### config.mk
export PLATFORM = asap7
export DESIGN_NAME = m_wbuart_tx
export DESIGN_NICKNAME = d
export VERILOG_FILES = /design/src/rtl/m_wbuart_tx_pkg.sv /design/src/rtl/m_wbuart_fifo.sv /design/src/rtl/m_wbuart_tx.sv
export SDC_FILE = /design/constraint.sdc
export NUM_CORES = 1
export LEC_CHECK = 0
export ABC_AREA = 1
export BUFFER_PORTS_ARGS = -buffer_cell BUFx2_ASAP7_75t_R
export CORE_ASPECT_RATIO = 2
export CORE_MARGIN = 1
export CORE_UTILIZATION = 44
export CORNER = BC
export DETAILED_ROUTE_END_ITERATION = 8
export PLACE_DENSITY = 0.66
export SYNTH_ARGS = -nofsm -noshare
export SYNTH_HDL_FRONTEND = slang
export SYNTH_SLANG_ARGS = --single-unit
export TNS_END_PERCENT = 20
### constraint.sdc
# times in ps, capacitances in fF
create_clock -name CLK_I -period 380 [get_ports CLK_I]
set_input_delay 76 -clock CLK_I [delete_from_list [all_inputs] [get_ports CLK_I]]
set_output_delay 76 -clock CLK_I [all_outputs]
set_load 0.5 [all_outputs]
### src/rtl/m_wbuart_tx_pkg.sv
// Shared constants for the wishbone UART transmitter: register offsets,
// status bit positions, transmitter state encodings and the status word packer.
package m_wbuart_tx_pkg;

  localparam logic REG_DATA   = 1'b0;
  localparam logic REG_STATUS = 1'b1;

  localparam int STAT_EMPTY     = 0;
  localparam int STAT_FULL      = 1;
  localparam int STAT_BUSY      = 2;
  localparam int STAT_OVF       = 3;
  localparam int STAT_COUNT_LSB = 8;

  localparam logic [1:0] TX_IDLE  = 2'b00;
  localparam logic [1:0] TX_START = 2'b01;
  localparam logic [1:0] TX_DATA  = 2'b10;
  localparam logic [1:0] TX_STOP  = 2'b11;

  function automatic logic [31:0] pack_status(
    input logic       empty,
    input logic       full,
    input logic       busy,
    input logic       ovf,
    input logic [4:0] count
  );
    logic [31:0] word;
    word                          = 32'h0000_0000;
    word[STAT_EMPTY]              = empty;
    word[STAT_FULL]               = full;
    word[STAT_BUSY]               = busy;
    word[STAT_OVF]                = ovf;
    word[STAT_COUNT_LSB +: 5]     = count;
    return word;
  endfunction

endpackage

### src/rtl/m_wbuart_fifo.sv
// Small synchronous circular-buffer FIFO with occupancy count.
// A push into a full FIFO is accepted only when a pop happens in the same cycle.
module m_wbuart_fifo #(
  parameter int WIDTH        = 8,
  parameter int FIFOADRWIDTH = 2
) (
  input  logic                  clk,
  input  logic                  rst,
  input  logic                  push,
  input  logic                  pop,
  input  logic [WIDTH-1:0]      din,
  output logic [WIDTH-1:0]      dout,
  output logic                  empty,
  output logic                  full,
  output logic [FIFOADRWIDTH:0] count
);

  localparam int DEPTH = 1 << FIFOADRWIDTH;
  localparam logic [FIFOADRWIDTH:0]   DEPTH_C = (FIFOADRWIDTH+1)'(DEPTH);
  localparam logic [FIFOADRWIDTH:0]   CNT_ZERO = (FIFOADRWIDTH+1)'(1'b0);
  localparam logic [FIFOADRWIDTH:0]   CNT_ONE = (FIFOADRWIDTH+1)'(1'b1);
  localparam logic [FIFOADRWIDTH-1:0] PTR_ONE = (FIFOADRWIDTH)'(1'b1);

  logic [WIDTH-1:0]        mem_r [DEPTH];
  logic [FIFOADRWIDTH-1:0] rd_ptr_r;
  logic [FIFOADRWIDTH-1:0] wr_ptr_r;
  logic [FIFOADRWIDTH:0]   count_r;
  logic                    do_push_s;
  logic                    do_pop_s;

  // Qualify requests against the current occupancy
  always_comb begin
    empty     = (count_r == CNT_ZERO);
    full      = (count_r == DEPTH_C);
    do_pop_s  = pop & ~empty;
    do_push_s = push & (~full | do_pop_s);
  end

  // Storage array, written at the write pointer
  always_ff @(posedge clk) begin
    if (do_push_s) begin
      mem_r[wr_ptr_r] <= din;
    end
  end

  // Pointers and occupancy count
  always_ff @(posedge clk or posedge rst) begin
    if (rst) begin
      rd_ptr_r <= '0;
      wr_ptr_r <= '0;
      count_r  <= '0;
    end else begin
      if (do_push_s) begin
        wr_ptr_r <= wr_ptr_r + PTR_ONE;
      end
      if (do_pop_s) begin
        rd_ptr_r <= rd_ptr_r + PTR_ONE;
      end
      if (do_push_s && !do_pop_s) begin
        count_r <= count_r + CNT_ONE;
      end else if (do_pop_s && !do_push_s) begin
        count_r <= count_r - CNT_ONE;
      end
    end
  end

  assign dout  = mem_r[rd_ptr_r];
  assign count = count_r;

endmodule

### src/rtl/m_wbuart_tx.sv
// Wishbone slave UART transmitter: buffers written bytes in a FIFO and
// serialises them 8N1 on TXD, with a status register for software polling.
module m_wbuart_tx
  import m_wbuart_tx_pkg::*;
#(
  parameter int FIFOADRWIDTH = 2,
  parameter int DIVISOR      = 104
) (
  input  logic        CLK_I,
  input  logic        RST_I,
  input  logic        STB_I,
  input  logic        WE_I,
  input  logic        ADR_I,
  input  logic [3:0]  SEL_I,
  input  logic [31:0] DAT_I,
  output logic        ACK_O,
  output logic [31:0] DAT_O,
  output logic        TXD
);

  localparam logic [15:0] BAUD_RELOAD = 16'(DIVISOR - 1);
  localparam logic [15:0] BAUD_ZERO   = 16'h0000;
  localparam logic [15:0] BAUD_ONE    = 16'h0001;

  logic                  ack_r;
  logic [31:0]           dat_r;
  logic                  txd_r;
  logic                  ovf_r;
  logic [1:0]            state_r;
  logic [15:0]           baud_r;
  logic [7:0]            shift_r;
  logic [2:0]            bit_idx_r;

  logic                  access_s;
  logic                  push_s;
  logic                  pop_s;
  logic                  stat_rd_s;
  logic                  ovf_evt_s;
  logic                  tick_s;
  logic                  busy_s;
  logic [7:0]            fifo_dout_s;
  logic                  fifo_empty_s;
  logic                  fifo_full_s;
  logic [FIFOADRWIDTH:0] fifo_count_s;
  logic                  unused_bits_s;

  assign unused_bits_s = ^{SEL_I[3:1], DAT_I[31:8]};

  // Bus decode and transmitter pop request
  always_comb begin
    access_s  = STB_I & ~ack_r;
    push_s    = access_s & WE_I & (ADR_I == REG_DATA) & SEL_I[0];
    stat_rd_s = access_s & ~WE_I & (ADR_I == REG_STATUS);
    tick_s    = (baud_r == BAUD_ZERO);
    busy_s    = (state_r != TX_IDLE);
    case (state_r)
      TX_IDLE: pop_s = ~fifo_empty_s;
      TX_STOP: pop_s = tick_s & ~fifo_empty_s;
      default: pop_s = 1'b0;
    endcase
    ovf_evt_s = push_s & fifo_full_s & ~pop_s;
  end

  m_wbuart_fifo #(
    .WIDTH       (8),
    .FIFOADRWIDTH(FIFOADRWIDTH)
  ) u_fifo (
    .clk  (CLK_I),
    .rst  (RST_I),
    .push (push_s),
    .pop  (pop_s),
    .din  (DAT_I[7:0]),
    .dout (fifo_dout_s),
    .empty(fifo_empty_s),
    .full (fifo_full_s),
    .count(fifo_count_s)
  );

  // Single-cycle acknowledge and read data, zero outside the ack cycle
  always_ff @(posedge CLK_I or posedge RST_I) begin
    if (RST_I) begin
      ack_r <= 1'b0;
      dat_r <= 32'h0000_0000;
    end else begin
      ack_r <= access_s;
      if (stat_rd_s) begin
        dat_r <= pack_status(fifo_empty_s, fifo_full_s, busy_s, ovf_r, 5'(fifo_count_s));
      end else begin
        dat_r <= 32'h0000_0000;
      end
    end
  end

  // Sticky overflow: a new drop outranks the clear-on-read
  always_ff @(posedge CLK_I or posedge RST_I) begin
    if (RST_I) begin
      ovf_r <= 1'b0;
    end else if (ovf_evt_s) begin
      ovf_r <= 1'b1;
    end else if (stat_rd_s) begin
      ovf_r <= 1'b0;
    end
  end

  // Serialiser; txd_r is loaded with the level of the upcoming cycle
  always_ff @(posedge CLK_I or posedge RST_I) begin
    if (RST_I) begin
      state_r   <= TX_IDLE;
      baud_r    <= BAUD_ZERO;
      shift_r   <= 8'h00;
      bit_idx_r <= 3'd0;
      txd_r     <= 1'b1;
    end else begin
      case (state_r)
        TX_IDLE: begin
          txd_r <= ~pop_s;
          if (pop_s) begin
            shift_r <= fifo_dout_s;
            baud_r  <= BAUD_RELOAD;
            state_r <= TX_START;
          end
        end
        TX_START: begin
          if (tick_s) begin
            baud_r    <= BAUD_RELOAD;
            bit_idx_r <= 3'd0;
            txd_r     <= shift_r[0];
            state_r   <= TX_DATA;
          end else begin
            baud_r <= baud_r - BAUD_ONE;
          end
        end
        TX_DATA: begin
          if (tick_s) begin
            baud_r    <= BAUD_RELOAD;
            shift_r   <= {1'b0, shift_r[7:1]};
            bit_idx_r <= bit_idx_r + 3'd1;
            if (bit_idx_r == 3'd7) begin
              txd_r   <= 1'b1;
              state_r <= TX_STOP;
            end else begin
              txd_r <= shift_r[1];
            end
          end else begin
            baud_r <= baud_r - BAUD_ONE;
          end
        end
        TX_STOP: begin
          if (tick_s) begin
            if (pop_s) begin
              shift_r <= fifo_dout_s;
              baud_r  <= BAUD_RELOAD;
              txd_r   <= 1'b0;
              state_r <= TX_START;
            end else begin
              txd_r   <= 1'b1;
              state_r <= TX_IDLE;
            end
          end else begin
            baud_r <= baud_r - BAUD_ONE;
          end
        end
        default: begin
          txd_r   <= 1'b1;
          state_r <= TX_IDLE;
        end
      endcase
    end
  end

  assign ACK_O = ack_r;
  assign DAT_O = dat_r;
  assign TXD   = txd_r;

endmodule
==> flow_summary.ini, run 1 <==
[sta]
max_freq_mhz = 3180
setup_violations = 0
fin_tns_setup_ps = 0
fin_worst_skew_ps = 3.60
worst_slew_pin_slew_ps = 119
drv_slew = 0
fin_crit_sh = 0.828
maxSlewHeadroom = 0.629
fin_crit_ps = 315
hold_viol = 0
rsz0062_at_grt = false

[floorplan]
rows = 61
die_x_um = 10.3
io_pins = 75
fp.dieH_um = 18.6
core_area_um2 = 136
start_util = 0.446
die-area_um2 = 192

[placed_design]
gp_congestion = 0.535
port_buffers = 22
place_hpwl_um = 839

[synthesis]
synthCells = 453
synth.avg_cell_area_um2 = 0.134
ys_async_sr_fraction = 0.590
netlist_area_um2 = 60.7
synth_flop_cell = DFFASRHQNx1
synth_top_area_frac = 0.287
synth-seq-area-share = 0.441
ys_seq_elements = 78
ys_top_cells_by_count = AO21x1, INVx1, OAI21x1, DFFASRHQNx1, NAND2x1
synth_top_area_cell = DFFASRHQNx1
ys_types = 30
post-synth-top-count-cell = AO21x1
ys_warn_count = 1
yosys-top-cells-area = DFFASRHQNx1, DFFHQNx1, AO21x1, OAI21x1, NAND2x1

[critical_path]
end_kind = flop
crit_fanout = 29
crit_required_ps = 417
r2r_slack_ps = 65
arrival_ps = 352
worst-setup-path-type = flop to flop
startpoint_type = flop

[cts]
cts_setup_buffers = 0
cts_tree = built
clock_path_buffers = 2
clk_pin_slew_ps = 18
postCtsHoldBufs = 0
cts_inserted_buffers = 9
cts_root_buf = BUFx4
cts.sinks = 78
insertion_delay_ps = 48
cts_resized = 0
cts.htree.levels = 3

[global_routing]
grt_max_degree = 47
grtUsageTotal = 0.0717
grt_pass1_vias = 3741
grt_pass1_wl_mm = 1.77
gr-total-overflow = 0

[routing]
via_per_inst = 5.97
drcViolationCount = 0
via_count = 3855
antenna_left = 0
dr.pass1.iters = 4
drtIter0Drc = 34
wl_per_cell_um = 1.67
finalWirelength_mm = 1.08

[run]
drv_cap = 0

[pwr]
p_total_uw = 902
ir_drop_uv = 3490
powerDensity_nw_per_um2 = 13300
power.leakage_nw = 35.4

[cells_and_area]
syn2layout_area_growth_pct = 11.9
layout.nets = 561
drive_gt1_frac = 0.174
diodes = 0
num-fill-cells = 758

[min_path]
min_path_type = flop to flop

[run_status]
status = finished, final reports clean
==> path summary, 6_finish.rpt <==
check                           from                  to  depth (start not counted)
max                        baud_r[0]  u_fifo.mem_r[2][2]                         10
min reg2reg                      TXD                 TXD                          1
min in group asynchronous      RST_I               ACK_O                          3
max reg2reg                baud_r[0]  u_fifo.mem_r[2][2]                         10
max in group asynchronous      RST_I                 TXD                          3
min                              TXD                 TXD                          1
==> state kept, by name, indices dropped and copies added (netlist names) <==
register         flops
u_fifo.mem_r        32
baud_r              16
shift_r              8
DAT_O                7
bit_idx_r            3
u_fifo.count         3
state_r              2
u_fifo.rd_ptr_r      2
u_fifo.wr_ptr_r      2
ACK_O                1
TXD                  1
ovf_r                1
==> placed cells by master, fill, tap and decap left out, drive strengths merged <==
cell	count
OA21	12
TIELO	25
AND2	11
OR4	3
AO22	2
OR5	1
OAI22	6
AOI211	2
OR2	1
INV	70
DFFHQN	32
TIEHI	46
FA	1
AOI22	3
NAND3	1
NOR2	22
BUF	38
NAND2	49
AO21	67
DFFASRHQN	46
AOI21	6
XOR2	14
AO32	4
AND3	15
OAI21	47
==> layer usage <==
metal | up-vias | track usage | wire [µm]
M7 | - | 0 | 0
M6 | 0 | 0 | 0
M5 | 0 | 0.0281 | 50
M4 | 51 | 0.0149 | 41
M3 | 151 | 0.179 | 662
M2 | 2145 | 0.122 | 327
M1 | 1508 | - | -
==> stage by stage <==
step	hold WS (ps)	utilization	worst slack [ps]	area, µm²	cells
2_1_floorplan	38.4	-	133	63.7	522
3_3_place_gp	40.5	0.485	73.0	66.1	630
3_5_place_dp	40.2	0.485	71.7	66.1	630
4_1_cts	40.4	0.499	69.2	67.9	646
5_1_grt	40.9	0.499	54.7	67.9	646
6_report	40.4	0.499	65.4	67.9	646
==> worst max-delay path, cell delays in order (launching register included) <==
cell         delay (ps)
DFFASRHQNx1          57
NAND2x2              22
NOR2x2               17
NAND2x2              21
OAI21x1              27
NAND2x2              37
AOI21x1              18
BUFx3                36
NAND2x2              39
NAND2x2              10
OAI21x1               7
==> kinds of logic after synthesis <==
family | share of synthesized area
buffers and inverters | 0.0995
other | 0.00144
DFF | 0.441
and+or+nand+nor | 0.160
AOI/OAI and AO/OA | 0.258
adders and majority gates | 0.00336
xor gates and xnor gates | 0.0370
==> final cells by class <==
cell class	instances	area, µm²	area share
Clock buffer	13	1.62	0.0238
Clock inverter	3	0.219	0.00322
Inverter	67	2.97	0.0438
Multi-Input combinational cell	267	27.8	0.409
Sequential cell	78	26.8	0.394
Tap cell	122	3.56	0.0524
Tie cell	71	3.11	0.0457
Timing Repair Buffer	25	1.87	0.0275
==> power breakdown <==
group	switching (mW)	internal, mW
Combinational	0.141	0.119
Clock	0.110	0.108
Sequential	0.0468	0.377
Note: power is estimated with default switching activity, not from simulation.
==> inputs of run 2 (changes only) <==
--- a/config.mk
+++ b/config.mk
@@ -5,7 +5,7 @@
 export SDC_FILE = /design/constraint.sdc
 export NUM_CORES = 1
 export LEC_CHECK = 0
-export ABC_AREA = 1
+export ABC_AREA = 0
 export BUFFER_PORTS_ARGS = -buffer_cell BUFx2_ASAP7_75t_R
 export CORE_ASPECT_RATIO = 2
 export CORE_MARGIN = 1
==> constraint.sdc (replaced) <==
# times in ps, capacitances in fF
create_clock -name CLK_I -period 325 [get_ports CLK_I]
set_input_delay 65 -clock CLK_I [delete_from_list [all_inputs] [get_ports CLK_I]]
set_output_delay 65 -clock CLK_I [all_outputs]
set_load 0.5 [all_outputs]
==> run 2 against run 1 <==
Effect of this change: clock power up 12%; core utilization shrank 0.42 points; register-to-register slack got worse by 31 ps; sequential power increased by 20%; power rose by 23%; combinational power increased by 37%; sequential share of layout area down 1.1 points; non-clock buffer count increased by 10; cell area rose by 2.8%.
==> flow_summary.ini, run 2 <==
[cells_and_area]
diodes = 0
largest_register_ffs = 32
syn2layout_area_growth_pct = 10.9
layout.nets = 572
final_core_utilization = 0.495
reg_top3 = u_fifo.mem_r: 32 flops, baud_r: 16 flops, shift_r: 8 flops
final_cell_mix = INVx1, AO21x1, DFFASRHQNx1, TIEHIx1, AND4x1
drive_gt1_frac = 0.196
final_common_cell = INVx1
regMostFlops = u_fifo.mem_r

[routing]
drtIter0Drc = 76
finalWirelength_mm = 1.18
via_per_inst = 6.34
drcViolationCount = 0
antenna_left = 0
via_count = 4180
dr.pass1.iters = 4
wl_per_cell_um = 1.80

[sta]
setup_violations = 0
fin_worst_skew_ps = 3.66
rsz0062_at_grt = false
drv_slew = 0
maxSlewHeadroom = 0.585
max_freq_mhz = 3450
fin_crit_ps = 290
fin_tns_setup_ps = 0
worst_slew_pin_slew_ps = 133
fin_crit_sh = 0.893
hold_viol = 0

[pwr]
power.leakage_nw = 35.8
internal_power_uw = 721
powerDensity_nw_per_um2 = 15900
sequentialPowerShare = 0.457
p_sw_uw = 389
ir_drop_uv = 4070
clkPwrFrac = 0.221
switching_share = 0.350
p_comb_frac = 0.322

[global_routing]
grt_max_degree = 47
gr-total-overflow = 0
grt_pass1_vias = 4059
grt_pass1_wl_mm = 1.94
grtUsageTotal = 0.0757

[floorplan]
fp.dieH_um = 18.9
start_util = 0.446
die_x_um = 10.5
io_pins = 75
core_area_um2 = 141
die-area_um2 = 198
rows = 62

[cts]
cts_inserted_buffers = 9
clk_pin_slew_ps = 19
cts_setup_buffers = 0
cts_resized = 0
postCtsHoldBufs = 0
cts.htree.levels = 3
cts_root_buf = BUFx4
cts.sinks = 78
insertion_delay_ps = 48
clock_path_buffers = 2
cts_tree = built

[min_path]
hold_depth = 2
min_path_type = primary input to flop

[synthesis]
ys_top_cells_by_count = INVx1, AO21x1, BUFx2, DFFASRHQNx1, AND4x1
netlist_area_um2 = 62.9
synth-seq-area-share = 0.425
synth.avg_cell_area_um2 = 0.134
post-synth-top-count-cell = INVx1
synthCells = 468
ys_types = 34
ys_async_sr_fraction = 0.590
ys_seq_elements = 78
synth_flop_cell = DFFASRHQNx1
synth_top_area_cell = DFFASRHQNx1
yosys-top-cells-area = DFFASRHQNx1, DFFHQNx1, AO21x1, BUFx2, AND4x1
ys_warn_count = 1
synth_top_area_frac = 0.277

[placed_design]
gp_congestion = 0.548
port_buffers = 22
place_hpwl_um = 933

[critical_path]
arrival_ps = 334
end_kind = flop
crit_required_ps = 368
rr_worst_depth = 10
worst-setup-path-type = flop to flop
crit_fanout = 5
startpoint_type = flop

[run]
drv_cap = 0

[run_status]
status = finished, final reports clean
==> run 2: area by class of cell <==
class,count,area (µm²)
clock inverters,4,0.350
clock buffers,12,1.39
multi-input cells,274,29.1
well taps,124,3.62
repair buffers,35,2.80
fillers,795,71.2
tie cells,71,3.11
flip-flops and latches,78,26.8
inverters,61,2.67
==> run 2: kinds of logic after synthesis <==
kind of cell             Yosys count  share of synthesized area
AO/OA/AOI/OAI                    146                      0.256
AND/OR/NAND/NOR                  118                      0.181
buffers and inverters            114                      0.111
flip-flops                        78                      0.425
XOR/XNOR                           9                     0.0229
other                              2                    0.00139
adder cells (fa/ha/maj)            1                    0.00324
==> run 2: per-layer routing <==
metal  vias to the layer above  wire, µm  global-route usage
M6                           0         0                   0
M4                          51        59              0.0184
M3                         190       730               0.193
M5                           0        45              0.0242
M7                           -         0                   0
M2                        2298       348               0.125
M1                        1641         -                   -
==> run 2: final timing paths <==
path | from | to | slack (ps)
hold / removal | STB_I | ACK_O | 29
hold reg to reg | shift_r[2] | shift_r[2] | 38
max in group asynchronous | RST_I | TXD | 216
min in group asynchronous | RST_I | DAT_O[10] | 39
setup reg to reg | baud_r[8] | u_fifo.count[2] | 35
setup / recovery | baud_r[8] | u_fifo.count[2] | 35
==> run 2: worst max-delay path, stage by stage, from the launching register on <==
cell and delay, ps:
DFFASRHQNx1 54, AND4x1 37, AND5x1 37, OAI21x1 17, AND2x2 21, FAx1 26
INVx1 17, AND3x1 15, OA211x2 25, AO21x1 16, OR3x1 20
==> run 2: stage by stage <==
stage / worst slack [ps] / std cells / instance area (µm²) / hold slack (ps) / power, mW
6_report: 34.7 / 659 / 69.8 / 29.2 / 1.11
5_1_grt: 28.3 / 659 / 69.8 / 26.1 / 1.14
4_1_cts: 37.8 / 659 / 69.8 / 27.6 / 1.11
3_5_place_dp: 41.5 / 643 / 68.0 / 37.9 / 0.876
3_3_place_gp: 45.3 / 643 / 68.0 / 37.6 / 0.869
2_1_floorplan: 36.1 / 537 / 65.9 / 36.3 / 0.841
==> run 2: power groups by stage <==
stage | Sequential [mW] | Combinational (mW) | Clock, mW
floorplan | 0.491 | 0.350 | 0
global placement | 0.518 | 0.351 | 0
detailed placement | 0.520 | 0.357 | 0
CTS | 0.508 | 0.358 | 0.247
global route | 0.514 | 0.374 | 0.255
finish | 0.507 | 0.357 | 0.245
